==> src/rtl/ddsm_mod_ctrl_if.sv <==
// Configuration, control and modulator-facing signal bundle for the MASH
// sequencer; slave is the sequencer side, master is the driving side.
interface ddsm_mod_ctrl_if #(
    parameter int P_DATA_WIDTH = 8
);
    logic                    i_cfg_valid;
    logic                    o_cfg_ready;
    logic [P_DATA_WIDTH-1:0] i_cfg_frac;
    logic [P_DATA_WIDTH-1:0] i_cfg_seed;
    logic [1:0]              i_cfg_order;
    logic                    i_start;
    logic                    i_stop;
    logic [P_DATA_WIDTH-1:0] o_efm_data;
    logic [P_DATA_WIDTH-1:0] o_seed;
    logic                    o_mod_rst_n;
    logic [2:0]              o_stage_en;
    logic                    o_out_valid;
    logic                    o_busy;

    modport slave (
        input  i_cfg_valid, i_cfg_frac, i_cfg_seed, i_cfg_order, i_start, i_stop,
        output o_cfg_ready, o_efm_data, o_seed, o_mod_rst_n, o_stage_en,
               o_out_valid, o_busy
    );

    modport master (
        output i_cfg_valid, i_cfg_frac, i_cfg_seed, i_cfg_order, i_start, i_stop,
        input  o_cfg_ready, o_efm_data, o_seed, o_mod_rst_n, o_stage_en,
               o_out_valid, o_busy
    );
endinterface

==> src/rtl/ddsm_mod_ctrl.sv <==
// Sequencer for a MASH chain of up to three EFM stages: holds the stages in
// reset, seeds and releases them, times warm-up, and applies frac updates live.
module ddsm_mod_ctrl #(
    parameter int P_DATA_WIDTH = 8,
    parameter int P_WARMUP     = 8,
    parameter int P_LOAD_CYC   = 2
) (
    input  logic          i_clk,
    input  logic          i_rst_n,
    ddsm_mod_ctrl_if.slave bus
);
    typedef enum logic [1:0] {
        ST_IDLE   = 2'd0,
        ST_LOAD   = 2'd1,
        ST_WARMUP = 2'd2,
        ST_RUN    = 2'd3
    } state_t;

    localparam logic [7:0] CNT_LOAD   = 8'(P_LOAD_CYC);
    localparam logic [7:0] CNT_WARMUP = 8'(P_WARMUP);

    function automatic logic [2:0] stage_mask(input logic [1:0] order);
        logic [2:0] mask;
        case (order)
            2'd2:    mask = 3'b011;
            2'd3:    mask = 3'b111;
            default: mask = 3'b001;
        endcase
        return mask;
    endfunction

    state_t                  state_r, next_state_s;
    logic [7:0]              cnt_r, cnt_next_s;
    logic [P_DATA_WIDTH-1:0] shadow_seed_r;
    logic [1:0]              shadow_order_r;
    logic [1:0]              run_order_r;
    logic [P_DATA_WIDTH-1:0] efm_data_r, seed_r;
    logic                    cfg_ready_r, mod_rst_n_r, out_valid_r, busy_r;
    logic [2:0]              stage_en_r;

    logic                    accept_s, start_s, enabled_s;
    logic                    cfg_ready_next_s, busy_next_s, out_valid_next_s;
    logic [2:0]              stage_en_next_s;

    // Next state and down-counter for the LOAD and WARMUP phases.
    always_comb begin
        next_state_s = state_r;
        cnt_next_s   = 8'd0;
        case (state_r)
            ST_IDLE: begin
                if (bus.i_start && !bus.i_stop) begin
                    next_state_s = ST_LOAD;
                    cnt_next_s   = CNT_LOAD;
                end else begin
                    next_state_s = ST_IDLE;
                end
            end
            ST_LOAD: begin
                if (bus.i_stop) begin
                    next_state_s = ST_IDLE;
                end else if (cnt_r <= 8'd1) begin
                    next_state_s = ST_WARMUP;
                    cnt_next_s   = CNT_WARMUP;
                end else begin
                    cnt_next_s   = cnt_r - 8'd1;
                end
            end
            ST_WARMUP: begin
                if (bus.i_stop) begin
                    next_state_s = ST_IDLE;
                end else if (cnt_r <= 8'd1) begin
                    next_state_s = ST_RUN;
                end else begin
                    cnt_next_s   = cnt_r - 8'd1;
                end
            end
            ST_RUN: begin
                if (bus.i_stop) begin
                    next_state_s = ST_IDLE;
                end else begin
                    next_state_s = ST_RUN;
                end
            end
            default: begin
                next_state_s = ST_IDLE;
            end
        endcase
    end

    // Output next-values: stage controls follow the current phase one edge
    // later, except that a stop drops them on the stop edge itself.
    always_comb begin
        accept_s         = bus.i_cfg_valid && cfg_ready_r;
        start_s          = (state_r == ST_IDLE) && (next_state_s == ST_LOAD);
        enabled_s        = ((state_r == ST_WARMUP) || (state_r == ST_RUN)) && !bus.i_stop;
        out_valid_next_s = (state_r == ST_RUN) && !bus.i_stop;
        cfg_ready_next_s = (next_state_s == ST_IDLE) || (next_state_s == ST_RUN);
        busy_next_s      = (next_state_s != ST_IDLE);
        if (enabled_s) begin
            stage_en_next_s = stage_mask(run_order_r);
        end else begin
            stage_en_next_s = 3'b000;
        end
    end

    // FSM state and phase counter.
    always_ff @(posedge i_clk or negedge i_rst_n) begin
        if (!i_rst_n) begin
            state_r <= ST_IDLE;
            cnt_r   <= 8'd0;
        end else begin
            state_r <= next_state_s;
            cnt_r   <= cnt_next_s;
        end
    end

    // Shadow configuration; the order in use is frozen at each start.
    always_ff @(posedge i_clk or negedge i_rst_n) begin
        if (!i_rst_n) begin
            shadow_seed_r  <= '0;
            shadow_order_r <= 2'd1;
            run_order_r    <= 2'd1;
        end else begin
            if (accept_s) begin
                shadow_seed_r  <= bus.i_cfg_seed;
                shadow_order_r <= bus.i_cfg_order;
            end
            if (start_s) begin
                run_order_r <= accept_s ? bus.i_cfg_order : shadow_order_r;
            end
        end
    end

    // Datapath outputs: frac applies whenever accepted, seed only from IDLE
    // or when the stages are being loaded.
    always_ff @(posedge i_clk or negedge i_rst_n) begin
        if (!i_rst_n) begin
            efm_data_r <= '0;
            seed_r     <= '0;
        end else begin
            if (accept_s) begin
                efm_data_r <= bus.i_cfg_frac;
            end
            if (accept_s && (state_r == ST_IDLE)) begin
                seed_r <= bus.i_cfg_seed;
            end else if (state_r == ST_LOAD) begin
                seed_r <= shadow_seed_r;
            end
        end
    end

    // Registered control outputs.
    always_ff @(posedge i_clk or negedge i_rst_n) begin
        if (!i_rst_n) begin
            cfg_ready_r <= 1'b0;
            mod_rst_n_r <= 1'b0;
            stage_en_r  <= 3'b000;
            out_valid_r <= 1'b0;
            busy_r      <= 1'b0;
        end else begin
            cfg_ready_r <= cfg_ready_next_s;
            mod_rst_n_r <= enabled_s;
            stage_en_r  <= stage_en_next_s;
            out_valid_r <= out_valid_next_s;
            busy_r      <= busy_next_s;
        end
    end

    assign bus.o_cfg_ready = cfg_ready_r;
    assign bus.o_efm_data  = efm_data_r;
    assign bus.o_seed      = seed_r;
    assign bus.o_mod_rst_n = mod_rst_n_r;
    assign bus.o_stage_en  = stage_en_r;
    assign bus.o_out_valid = out_valid_r;
    assign bus.o_busy      = busy_r;
endmodule

==> src/flat_wrapper.sv <==
// flat-port wrapper written by rule: the top's interface ports become plain ports
module ddsm_mod_ctrl_flat 
#(
    parameter int P_DATA_WIDTH = 8,
    parameter int P_WARMUP     = 8,
    parameter int P_LOAD_CYC   = 2
)
  (i_clk, i_rst_n, bus_i_cfg_valid, bus_i_cfg_frac, bus_i_cfg_seed, bus_i_cfg_order, bus_i_start, bus_i_stop, bus_o_cfg_ready, bus_o_efm_data, bus_o_seed, bus_o_mod_rst_n, bus_o_stage_en, bus_o_out_valid, bus_o_busy);
  ddsm_mod_ctrl_if #(.P_DATA_WIDTH(P_DATA_WIDTH)) bus_i ();
  input  logic i_clk;
  input  logic i_rst_n;
  input wire logic [$bits(bus_i.i_cfg_valid)-1:0] bus_i_cfg_valid;
  input wire logic [$bits(bus_i.i_cfg_frac)-1:0] bus_i_cfg_frac;
  input wire logic [$bits(bus_i.i_cfg_seed)-1:0] bus_i_cfg_seed;
  input wire logic [$bits(bus_i.i_cfg_order)-1:0] bus_i_cfg_order;
  input wire logic [$bits(bus_i.i_start)-1:0] bus_i_start;
  input wire logic [$bits(bus_i.i_stop)-1:0] bus_i_stop;
  output wire logic [$bits(bus_i.o_cfg_ready)-1:0] bus_o_cfg_ready;
  output wire logic [$bits(bus_i.o_efm_data)-1:0] bus_o_efm_data;
  output wire logic [$bits(bus_i.o_seed)-1:0] bus_o_seed;
  output wire logic [$bits(bus_i.o_mod_rst_n)-1:0] bus_o_mod_rst_n;
  output wire logic [$bits(bus_i.o_stage_en)-1:0] bus_o_stage_en;
  output wire logic [$bits(bus_i.o_out_valid)-1:0] bus_o_out_valid;
  output wire logic [$bits(bus_i.o_busy)-1:0] bus_o_busy;
  assign bus_i.i_cfg_valid = bus_i_cfg_valid;
  assign bus_i.i_cfg_frac = bus_i_cfg_frac;
  assign bus_i.i_cfg_seed = bus_i_cfg_seed;
  assign bus_i.i_cfg_order = bus_i_cfg_order;
  assign bus_i.i_start = bus_i_start;
  assign bus_i.i_stop = bus_i_stop;
  assign bus_o_cfg_ready = bus_i.o_cfg_ready;
  assign bus_o_efm_data = bus_i.o_efm_data;
  assign bus_o_seed = bus_i.o_seed;
  assign bus_o_mod_rst_n = bus_i.o_mod_rst_n;
  assign bus_o_stage_en = bus_i.o_stage_en;
  assign bus_o_out_valid = bus_i.o_out_valid;
  assign bus_o_busy = bus_i.o_busy;
  ddsm_mod_ctrl #(.P_DATA_WIDTH(P_DATA_WIDTH), .P_WARMUP(P_WARMUP), .P_LOAD_CYC(P_LOAD_CYC)) u_core (.i_clk(i_clk), .i_rst_n(i_rst_n), .bus(bus_i));
endmodule
==> config.mk <==
export PLATFORM = ihp-sg13g2
export DESIGN_NAME = ddsm_mod_ctrl_flat
export DESIGN_NICKNAME = d
export VERILOG_FILES = /design/src/rtl/ddsm_mod_ctrl_if.sv /design/src/rtl/ddsm_mod_ctrl.sv /design/src/flat_wrapper.sv
export SDC_FILE = /design/constraint.sdc
export NUM_CORES = 1
export LEC_CHECK = 0
export BUFFER_PORTS_ARGS = -buffer_cell sg13g2_buf_2
export CAP_MARGIN = 5
export CORE_AREA = 30 30 121 124
export DETAILED_ROUTE_END_ITERATION = 10
export DIE_AREA = 0 0 151 154
export PLACE_DENSITY = 0.68
export SLEW_MARGIN = 20
export SYNTH_ARGS = -nofsm -noshare
export SYNTH_HDL_FRONTEND = slang
export SYNTH_SLANG_ARGS = --single-unit
==> constraint.sdc <==
create_clock -name i_clk -period 1.2 [get_ports i_clk]
set_clock_uncertainty 0.05 [all_clocks]
set_input_delay 0 -clock i_clk [delete_from_list [all_inputs] [get_ports i_clk]]
set_output_delay 0 -clock i_clk [all_outputs]
set_load 0.02 [all_outputs]
Word level (Yosys, flattened, before mapping)
Index checks and enable logic that the tools add are counted.

Bits of input ports: 23. Word-level logic and storage cells: 52. Bits in registers: 45. Output and inout port bits: 23.

Equal/unequal tests: 7. Reduce and logical (&&, ||, !) cells: 13. Magnitude comparators: 1. Mux-type cells: 18. Add/subtract/negate cells: 1.

Operators with widths (count): $mux 8 (6); $pmux 8 s3 (1); $mux 2 (7); $eq 2x2->1 const B (5); $le 8x1->1 const B (1); $pmux 2 s4 (1); $sub 8x1->8 const B (1); $logic_and 1x1->1 (6); $pmux 3 s2 (1); $eq 2x1->1 const B (2); $logic_not 2->1 (2); $reduce_bool 2->1 (2); $mux 3 (1); $logic_or 1x1->1 (2); $logic_not 1->1 (1); $mux 1 (1).

Logic depth before layout (Yosys ltp)
Gate-level depths: netlist (run 1).

Depth after elaboration: 6. Depth in mapped cells: 5. Depth with buffers taken out: 3.

Worst setup path after synthesis (run 1)
No wires, ideal clock.

Path type: reg2reg. Start point: register u_core.cfg_ready_r (netlist: u_core.bus.o_cfg_ready). End point: register u_core.efm_data_r[0] (netlist: u_core.bus.o_efm_data[0]). Data required time: 1.028 ns. Library setup time: 0.122 ns. Slack: 0.246 ns. Data arrival time: 0.782 ns. Period minus slack after synthesis: 0.954 ns. Cell stages (with the launch flop): 6. Buffers on the path: 3. Cells stage by stage: dfrbpq_1 buf_2 nand2_1 buf_4 buf_4 mux2_1.

Longest elaborated chain between the ends: 1.

RTL lines: start: declaration (RTL line ddsm_mod_ctrl.sv:38) `logic cfg_ready_r, mod_rst_n_r, out_valid_r, busy_r;`; start signal: assignment (RTL line ddsm_mod_ctrl.sv:161) `cfg_ready_r <= cfg_ready_next_s;`; $logic_and 1x1->1 (RTL line ddsm_mod_ctrl.sv:93) `accept_s = bus.i_cfg_valid && cfg_ready_r;`; end signal: assignment (RTL line ddsm_mod_ctrl.sv:142) `efm_data_r <= bus.i_cfg_frac;`; end: declaration (RTL line ddsm_mod_ctrl.sv:37) `logic [P_DATA_WIDTH-1:0] efm_data_r, seed_r;`.

No other way between the ends. A chain may end at the register's enable or synchronous reset.

Worst setup path after layout (run 1)
Start point: register u_core.state_r[0]. End point: register u_core.busy_r (netlist: u_core.bus.o_busy).

Longest elaborated chain between the ends: 4. Elaborated cells on any way between the ends: 10. Classes of those cells: eq/ne: 3; mux: 5; reduce/logical: 2.

RTL lines: start: declaration (RTL line ddsm_mod_ctrl.sv:32) `state_t state_r, next_state_s;`; start signal: assignment (RTL line ddsm_mod_ctrl.sv:112) `state_r <= next_state_s;`; $mux 2, on equally long branches (RTL line ddsm_mod_ctrl.sv:71, ddsm_mod_ctrl.sv:61); $mux 2, on equally long branches (RTL line ddsm_mod_ctrl.sv:69, ddsm_mod_ctrl.sv:59); $pmux 2 s4 * (RTL line ddsm_mod_ctrl.sv:49) `case (state_r)`; $reduce_bool 2->1 * (RTL line ddsm_mod_ctrl.sv:98) `busy_next_s = (next_state_s != ST_IDLE);`; named net u_core.busy_next_s (RTL line ddsm_mod_ctrl.sv:42) `logic cfg_ready_next_s, busy_next_s, out_valid_next_s;`; end signal: assignment (RTL line ddsm_mod_ctrl.sv:165) `busy_r <= busy_next_s;`; end: declaration (RTL line ddsm_mod_ctrl.sv:38).

The timed path passes the listed nets; every way through them passes the cells marked *.

==> metrics, run 1 <==
outcome finished clean; post-route setup TNS 0 ps; f_max 959 MHz; max_slew headroom 0.859; Worst path max stage delay 370 ps; HP Class primary input to register; Post-Synthesis Cells roughly 170; GRT Total Usage 0.0419; number of remaining DRC errors 0; final core utilization 0.552; TritonRoute pass-1 iters 4; Slew @ Worst Pin between 300 and 400 ps; GRT overflow 0; Synth area leaders dfrbpq_1 (60%), mux2_1 (10%), o21ai_1 (5.1%), a21o_1 (3.5%), a21oi_1 (3.5%); Post-Syn Area 3590 um^2; Avg Inst Size Synth around 21 um^2; max-fanout violation count 0; clock transition at the registers of the reported paths around 50 ps; I/O pin cnt 46; Req. time, crit path approximately 1300 ps; Crit path arrival time about 1100 ps; Post-Route WL ~7.1 mm; PD cells 1040 nW/um^2; routed via count 1523; die height between 150 and 200 um; XOR/XNOR share of the synthesized area 0.00404; GP Congestion 0.522; combinational family with the most area after synthesis compound AO/OA/AOI/OAI gates; Syn-to-layout area delta 26.7%; crit path kind register to register; core footprint roughly 8200 um^2; slowest cell on the critical path dlygate4sd3_1; Synth warnings 1; largest net degree at the start of global routing 9; sequential share of the synthesized area 0.601; Diodes inserted 0; initial antenna violation count 0; Synth cell types 27; htree depth 3; Clock Root Buffer buf_4; DPL Wire Length ~5.3 mm; vias per cell between 5 and 6; CTS buffer count 9; Die Area around 23000 um^2; post-cts resize count 0; crit start category register; cell family with most CP delay buffers and inverters; post-synthesis mux area share 0.101; row cnt 24; LEAKAGE between 200 and 300 nW; wire length on Metal3 ~3.1 mm; CP endpoint kind register; Mapped Nets just under 200; vias in the first global route approximately 1600; Routed Antenna Nets 0; first-pass GRT wire length between 10 and 15 mm; largest area contributor in the netlist dfrbpq_1; Tmin final roughly 1000 ps; crit-path cells buf_1, nor3_1, nor2_1, dlygate4sd3_1; simple-gate area share of the yosys netlist 0.120; Finished Layout Cells 260; Tcrit/Tclk final 0.869; CTS tree built; Worst Slack Setup Final between 150 and 200 ps; final net count between 200 and 300; Worst-Skew Late Latency 220 ps; clock sink count 44; Compound-Gate Fraction of Synth Area 0.136; clock buffer depth 2; Final Hold Viols 0; Metal2 wire length 3.83 mm; DP Cell Count 225; Slew Viols, Final 0; Routed WL per cell 27.4 um; max-capacitance violation count 0; Starting Density 0.436; WL Metal4 between 150 and 200 um; port bufs 45; Peak supply drop 16.3 mV; die width around 150 um; RSZ-0062 raised after global routing no; worst-path maximum fanout 5; register bit count reported by yosys 44; Worst Path Buf+Inv 2; final setup vio count 0; initial DRC count between 80 and 90; ratio of cells with drive above 1 in the final layout 0.227; # Taps 0; Hold WS between 150 and 200 ps; Place WS about 180 ps; top-area cell type share of the netlist area 0.601
==> final cells by class <==
cell class                      instances  area, um^2
Clock buffer                            9         131
Clock inverter                          4        21.8
Fill cell                             441        3680
Inverter                                7        38.1
Multi-Input combinational cell        111        1300
Sequential cell                        44        2160
Timing Repair Buffer                   85         904
==> layout by cell type, fill, tap and decap left out, drive strengths merged, types with 2 or more instances in the layout <==
cell type / instances
a21oi: 14
nand2b: 13
o21ai: 20
dfrbpq: 44
a221oi: 3
inv: 11
nor2: 2
dlygate4sd3: 22
nor4: 2
and2: 4
nand2: 2
nor2b: 3
or4: 4
nor3: 7
buf: 72
a21o: 10
mux2: 20
==> sequential cells by signal, summed over array words and instances (netlist names), 2 cells and up <==
register / cells
u_core.shadow_order_r: 2
u_core.shadow_seed_r: 8
u_core.bus.o_efm_data: 8
u_core.bus.o_stage_en: 3
u_core.state_r: 2
u_core.cnt_r: 8
u_core.bus.o_seed: 8
u_core.run_order_r: 2
==> logic make-up (layout without fill, tap and decap cells) <==
logic type                after synthesis  count (layout)
muxes                                  20              20
and+or+nand+nor                        42              42
buffers and inverters                  16             105
xor gates and xnor gates                1               1
AOI/OAI and AO/OA                      48              48
DFF                                    44              44
==> metrics by stage <==
stage | area [um^2] | power, mW
detailed placement | 4040 | 4.09
global route | 4550 | 4.93
floorplan | 3590 | 3.65
global placement | 4040 | 4.06
finish | 4550 | 4.71
CTS | 4550 | 4.75
==> worst paths after layout <==
kind | cells past startpoint | slack [ps] | endpoint | startpoint
hold / removal | 3 | 160 | u_core.shadow_seed_r[5] | bus_i_cfg_valid
setup reg to reg | 4 | 160 | u_core.bus.o_busy | u_core.state_r[0]
min in group asynchronous | 2 | 330 | u_core.bus.o_seed[0] | i_rst_n
hold reg to reg | 1 | 200 | u_core.bus.o_stage_en[2] | u_core.run_order_r[0]
setup / recovery | 4 | 160 | u_core.bus.o_busy | u_core.state_r[0]
max in group asynchronous | 4 | 360 | u_core.bus.o_busy | i_rst_n
==> Yosys cell counts <==
cell	number
nor4_1	1
a21o_1	10
nor4_2	1
nand3b_1	1
nand3_1	1
nor2b_1	3
buf_1	3
inv_1	7
or4_1	4
buf_4	4
and4_1	1
a221oi_1	3
buf_2	2
nand2_1	2
a22oi_1	1
nor3_1	6
nand2b_1	13
dfrbpq_1	44
or2_1	1
o21ai_1	20
or3_1	1
and2_1	4
a21oi_1	14
xnor2_1	1
mux2_1	20
nor2_1	2
nor3_2	1
==> per-layer routing <==
metal	GRT usage	part of all wire	up-vias
Metal4	0	0.022	0
Metal2	0.104	0.54	678
Metal5	0	0	-
Metal3	0.0675	0.44	26
Metal1	-	-	819
==> timing repair <==
item                      CTS  global route
hold buffers               22             0
hold endpoints to repair   37             0
setup buffers               0             0
==> worst register-to-register path: cells and delay by family (launching register included) <==
kind          cells  stage delay, ps
buf+inv           2             500
flops             1             220
simple gates      2             170
==> power by group <==
| group | total, mW | switching, mW | internal (mW) |
|---|---|---|---|
| clock | 0.603 | 0.318 | 0.285 |
| sequential | 2.76 | 0.191 | 2.57 |
| combinational | 1.35 | 0.695 | 0.653 |
No activity file was read; power rests on OpenSTA's default activity.
==> run 2: changes to the inputs <==
- CORE_AREA: 30 30 121 124 -> 30 30 133 136
- DIE_AREA: 0 0 151 154 -> 0 0 163 166
- PLACE_DENSITY: 0.68 -> 0.55
==> metrics, run 2 (synthesized netlist as in run 1, its figures left out) <==
outcome finished clean; CTS buffer count 9 (unchanged); Routed Antenna Nets 0 (unchanged); row cnt 27 (+13%); clock sink count 44 (unchanged); LEAKAGE 400 nW (+54%); initial DRC count 96 (+7.9%); commonest non-fill, non-tap cells in the layout buf_2 (46), dfrbpq_1 (44), dlygate4sd3_1 (22); crit start category register; Post-CTS Repair Setup Buffers 0 (unchanged); Hold WS 102 ps (-58.6 ps); commonest non-fill, non-tap cell in the layout buf_2; HP Class primary input to register; core footprint 10500 um^2 (+27%); initial antenna violation count 0 (unchanged); Worst-Skew Late Latency 230 ps (about the same); Metal2 wire length 3.50 mm (-8.6%); Starting Density 0.342 (-0.0937); GP Congestion 0.526 (+0.65%); vias in the first global route 1696 (+6.1%); I/O pin cnt 46 (unchanged); # Taps 0 (unchanged); port bufs 45 (unchanged); wire length on Metal3 3.66 mm (+16%); final setup vio count 0 (unchanged); largest net degree at the start of global routing 9 (unchanged); Routed WL per cell 27.7 um (+1.1%); GRT Total Usage 0.0376 (-0.00432); Worst Path Buf+Inv 2 (unchanged); max-fanout violation count 0 (unchanged); max_slew headroom 0.887 (+0.0282); Tmin final 1030 ps (-13.0 ps); die height 166 um (+7.8%); Diodes inserted 0 (unchanged); DPL Wire Length 5.47 mm (+2.7%); final net count 281 (unchanged); Req. time, crit path 1270 ps (about the same); slowest cell on the critical path dlygate4sd3_1; WL Metal4 47 um (-70%); f_max 971 MHz (+1.3%); RSZ-0062 raised after global routing no; Post-Route WL 7.21 mm (+1.1%); number of remaining DRC errors 0 (unchanged); ratio of cells with drive above 1 in the final layout 0.223 (-0.00385); Tcrit/Tclk final 0.858 (-0.0108); clock buffer depth 2 (unchanged); CTS tree built; GRT overflow 0 (unchanged); post-route setup TNS 0 ps (unchanged); Peak supply drop 6.91 mV (-58%); Slew @ Worst Pin 283 ps (-70.6 ps); first-pass GRT wire length 11.1 mm (+5.5%); max-capacitance violation count 0 (unchanged); clock transition at the registers of the reported paths 40 ps (about the same); Crit path arrival time 1090 ps (about the same); crit path kind register to register; Worst Slack Setup Final 171 ps (+12.9 ps); PnR Total Power 4.72 mW (+0.28%); Final Hold Viols 0 (unchanged); routed via count 1492 (-2.0%); vias per cell 5.74 (-2.0%); crit-path cells buf_1, nor3_1, nor2_1, dlygate4sd3_1; Slew Viols, Final 0 (unchanged); Worst path max stage delay 370 ps (about the same); worst-path maximum fanout 5 (unchanged); htree depth 3 (unchanged); Syn-to-layout area delta 27.0%; PD cells 1040 nW/um^2 (about the same); TritonRoute pass-1 iters 4 (unchanged); Die Area 27100 um^2 (+16%); fillcell total 622 (+41%); cell family with most CP delay buffers and inverters; die width 163 um (+7.9%); Clock Root Buffer buf_4; CP endpoint kind register; Place WS 165 ps (-15.8 ps)
==> run 2: path summary, 6_finish.rpt <==
check | start | to | slack, ps | cells after the start
setup / recovery | u_core.state_r[0] | u_core.bus.o_busy | 170 | 4
hold / removal | bus_i_cfg_valid | u_core.shadow_seed_r[5] | 100 | 3
setup reg to reg | u_core.state_r[0] | u_core.bus.o_busy | 170 | 4
hold reg to reg | u_core.run_order_r[0] | u_core.bus.o_stage_en[2] | 200 | 1
max in group asynchronous | i_rst_n | u_core.bus.o_busy | 400 | 4
min in group asynchronous | i_rst_n | u_core.bus.o_efm_data[2] | 330 | 2
==> run 2: through the flow <==
stage                     utilization  cells  cell area, um^2
final                           0.435    260             4560
after global routing            0.435    260             4560
after CTS                       0.435    260             4560
after detailed placement        0.386    225             4050
after global placement          0.386    225             4050
after floorplan                     -    171             3590
==> run 2: metal layers <==
metal / vias up / share of wire / GRT usage
Metal1: 820 / - / -
Metal2: 660 / 0.49 / 0.0836
Metal3: 12 / 0.51 / 0.0679
Metal4: 0 / 0.0065 / 0
Metal5: - / 0 / 0
==> run 2: final cells by class <==
cell class	instances	area, um^2	share of cell area
clock buffers	9	131	0.0287
clock inverters	4	21.8	0.00478
inverters	7	38.1	0.00836
multi-input cells	111	1300	0.285
flip-flops and latches	44	2160	0.473
repair buffers	85	916	0.201
==> run 2: where the power goes <==
part           internal (mW)  total [mW]  switching (mW)
clock                  0.285       0.612           0.327
combinational          0.658        1.34           0.683
sequential              2.57        2.77           0.201
==> run 2: worst reg2reg max path, stage by stage, from the launching register on <==
cell           delay (ps)
dfrbpq_1              210
buf_1                 120
nor3_1                120
nor2_1                 50
dlygate4sd3_1         370
==> run 2: repair_timing <==
| action | in CTS | in global routing |
|---|---|---|
| hold endpoints to repair | 39 | 0 |
| resized for setup | 0 | 0 |
| hold buffers | 22 | 0 |
==> run 3: changes to the inputs <==
- REMOVE_ABC_BUFFERS: unset -> 1
- clock period: 1.2 -> 1.3 ns (I/O delays scaled with it)
==> metrics, run 3 (synthesized netlist as in run 1, its figures left out) <==
Finished Layout Cells 260 (unchanged); max-fanout violation count 0 (unchanged); commonest non-fill, non-tap cells in the layout buf_2 (49), dfrbpq_1 (44), dlygate4sd3_1 (21); number of remaining DRC errors 0 (unchanged); Tcrit/Tclk final 0.786 (-0.0719); fillcell total 630 (+1.3%); max-capacitance violation count 0 (unchanged); Reg2Reg Depth 3 (-1); LEAKAGE 399 nW (-0.36%); DPL Wire Length 5.45 mm (-0.27%); PD cells 961 nW/um^2 (-7.2%); highest routed layer Metal5; Post-Route WL 7.34 mm (+1.9%); die width 163 um (unchanged); f_max 979 MHz (+0.75%); WL Metal4 118 um (+150%); largest net degree at the start of global routing 9 (unchanged); Tmin final 1020 ps (-7.65 ps); post-route setup TNS 0 ps (unchanged); final setup vio count 0 (unchanged); RSZ-0062 raised after global routing no; Syn-to-layout area delta 26.5%; Cell Area, Placed 4040 um^2 (about the same); crit path kind register to register; crit start category register; Place WS 298 ps (+133 ps); vias in the first global route 1684 (-0.71%); max_slew headroom 0.887 (about the same); routed via count 1563 (+4.8%); HP Start bus_i_cfg_valid; clock transition at the registers of the reported paths 50 ps (about the same); hold worst-path end u_core.bus.o_seed[5]; Hold Crit Depth 4 (+1); CTS buffer count 9 (unchanged); Clock Root Buffer buf_4; commonest non-fill, non-tap cell in the layout buf_2; HP Class primary input to register; GRT Total Usage 0.0383 (+0.000722); outcome finished clean; CP endpoint kind register; I/O pin cnt 46 (unchanged); worst-path maximum fanout 7 (+2); cell area after layout 4540 um^2 (-0.44%); first-pass GRT wire length 11.3 mm (+1.5%); Routed Antenna Nets 0 (unchanged); vias per cell 6.01 (+4.8%); Slew Viols, Final 0 (unchanged); PnR Total Power 4.36 mW (-7.6%); GP Congestion 0.520 (-1.2%); row cnt 27 (unchanged); Routed WL per cell 28.2 um (+1.9%); crit-path cells nor4_2, a221oi_1, a21o_1; Req. time, crit path 1370 ps (+100 ps); post-cts resize count 0 (unchanged); clock sink count 44 (unchanged); ratio of cells with drive above 1 in the final layout 0.231 (+0.00769); internal reg-to-reg setup slack 280 ps (+110 ps); Worst R2R Start u_core.cnt_r[6]; wire length on Metal3 3.04 mm (-17%); slowest cell on the critical path nor4_2; DP Cell Count 226 (+0.44%); clock buffer depth 2 (unchanged); Worst Slack Setup Final 278 ps (+108 ps); Die Area 27100 um^2 (unchanged); GRT overflow 0 (unchanged); Crit Reg-Reg Endpoint u_core.cnt_r[1]; Hold WS 29.0 ps (-72.7 ps); final net count 281 (unchanged); Diodes inserted 0 (unchanged); Worst path max stage delay 300 ps (-70 ps); Peak supply drop 5.63 mV (-19%); Worst-Skew Late Latency 230 ps (about the same); final core utilization 0.433 (-0.00190); Final Hold Viols 0 (unchanged); Starting Density 0.342 (unchanged); port bufs 45 (unchanged); TritonRoute pass-1 iters 4 (unchanged); # Taps 0 (unchanged); initial DRC count 54 (-44%); Metal2 wire length 4.17 mm (+19%); htree depth 3 (unchanged); die height 166 um (unchanged); initial antenna violation count 0 (unchanged); Slew @ Worst Pin 285 ps (+1.27 ps); Crit path arrival time 1100 ps (about the same); core footprint 10500 um^2 (unchanged); CTS tree built
[run 3: changes by cell type in the layout (fill, tap and decap cells not counted), sizes merged]
cell / before / now
dlygate4sd3: 22 / 21
buf: 72 / 73
[run 3: timing repair]
item,4_1_cts,5_1_grt
hold endpoints to repair,35,0
setup buffers,0,0
hold buffers,21,0
[run 3: worst max-delay path: cells and delay by family, from the launching register on]
family / cells / cell delay [ps]
DFF: 1 / 230
and+or+nand+nor: 1 / 300
AOI/OAI and AO/OA: 2 / 340
[run 3: cell type report]
| cell class | count | area, um^2 | share of cell area |
|---|---|---|---|
| Clock buffer | 9 | 131 | 0.0288 |
| Clock inverter | 4 | 21.8 | 0.00480 |
| Timing Repair Buffer | 85 | 896 | 0.197 |
| Multi-Input combinational cell | 111 | 1300 | 0.286 |
| Inverter | 7 | 38.1 | 0.00839 |
| Sequential cell | 44 | 2160 | 0.475 |
[run 3: worst max-delay path by stage]
stage | start | end | slack (ps) | depth (start not counted)
2_1_floorplan | u_core.bus.o_cfg_ready | u_core.run_order_r[0] | 20 | 3
3_3_place_gp | u_core.state_r[1] | u_core.bus.o_seed[3] | 310 | 5
3_5_place_dp | u_core.cnt_r[6] | u_core.cnt_r[1] | 300 | 3
4_1_cts | u_core.state_r[1] | u_core.bus.o_seed[3] | 280 | 5
5_1_grt | u_core.state_r[1] | u_core.bus.o_seed[3] | 210 | 5
6_report | u_core.cnt_r[6] | u_core.cnt_r[1] | 280 | 3
[run 3: layer usage]
metal	up-vias	global-route usage
Metal1	823	-
Metal2	700	0.102
Metal3	36	0.0559
Metal4	4	0
Metal5	-	0
[run 3: power breakdown]
| group | switching, mW | internal (mW) | total [mW] |
|---|---|---|---|
| clock network | 0.314 | 0.264 | 0.578 |
| logic | 0.632 | 0.599 | 1.23 |
| registers | 0.184 | 2.37 | 2.55 |
| total | 1.13 | 3.23 | 4.36 |
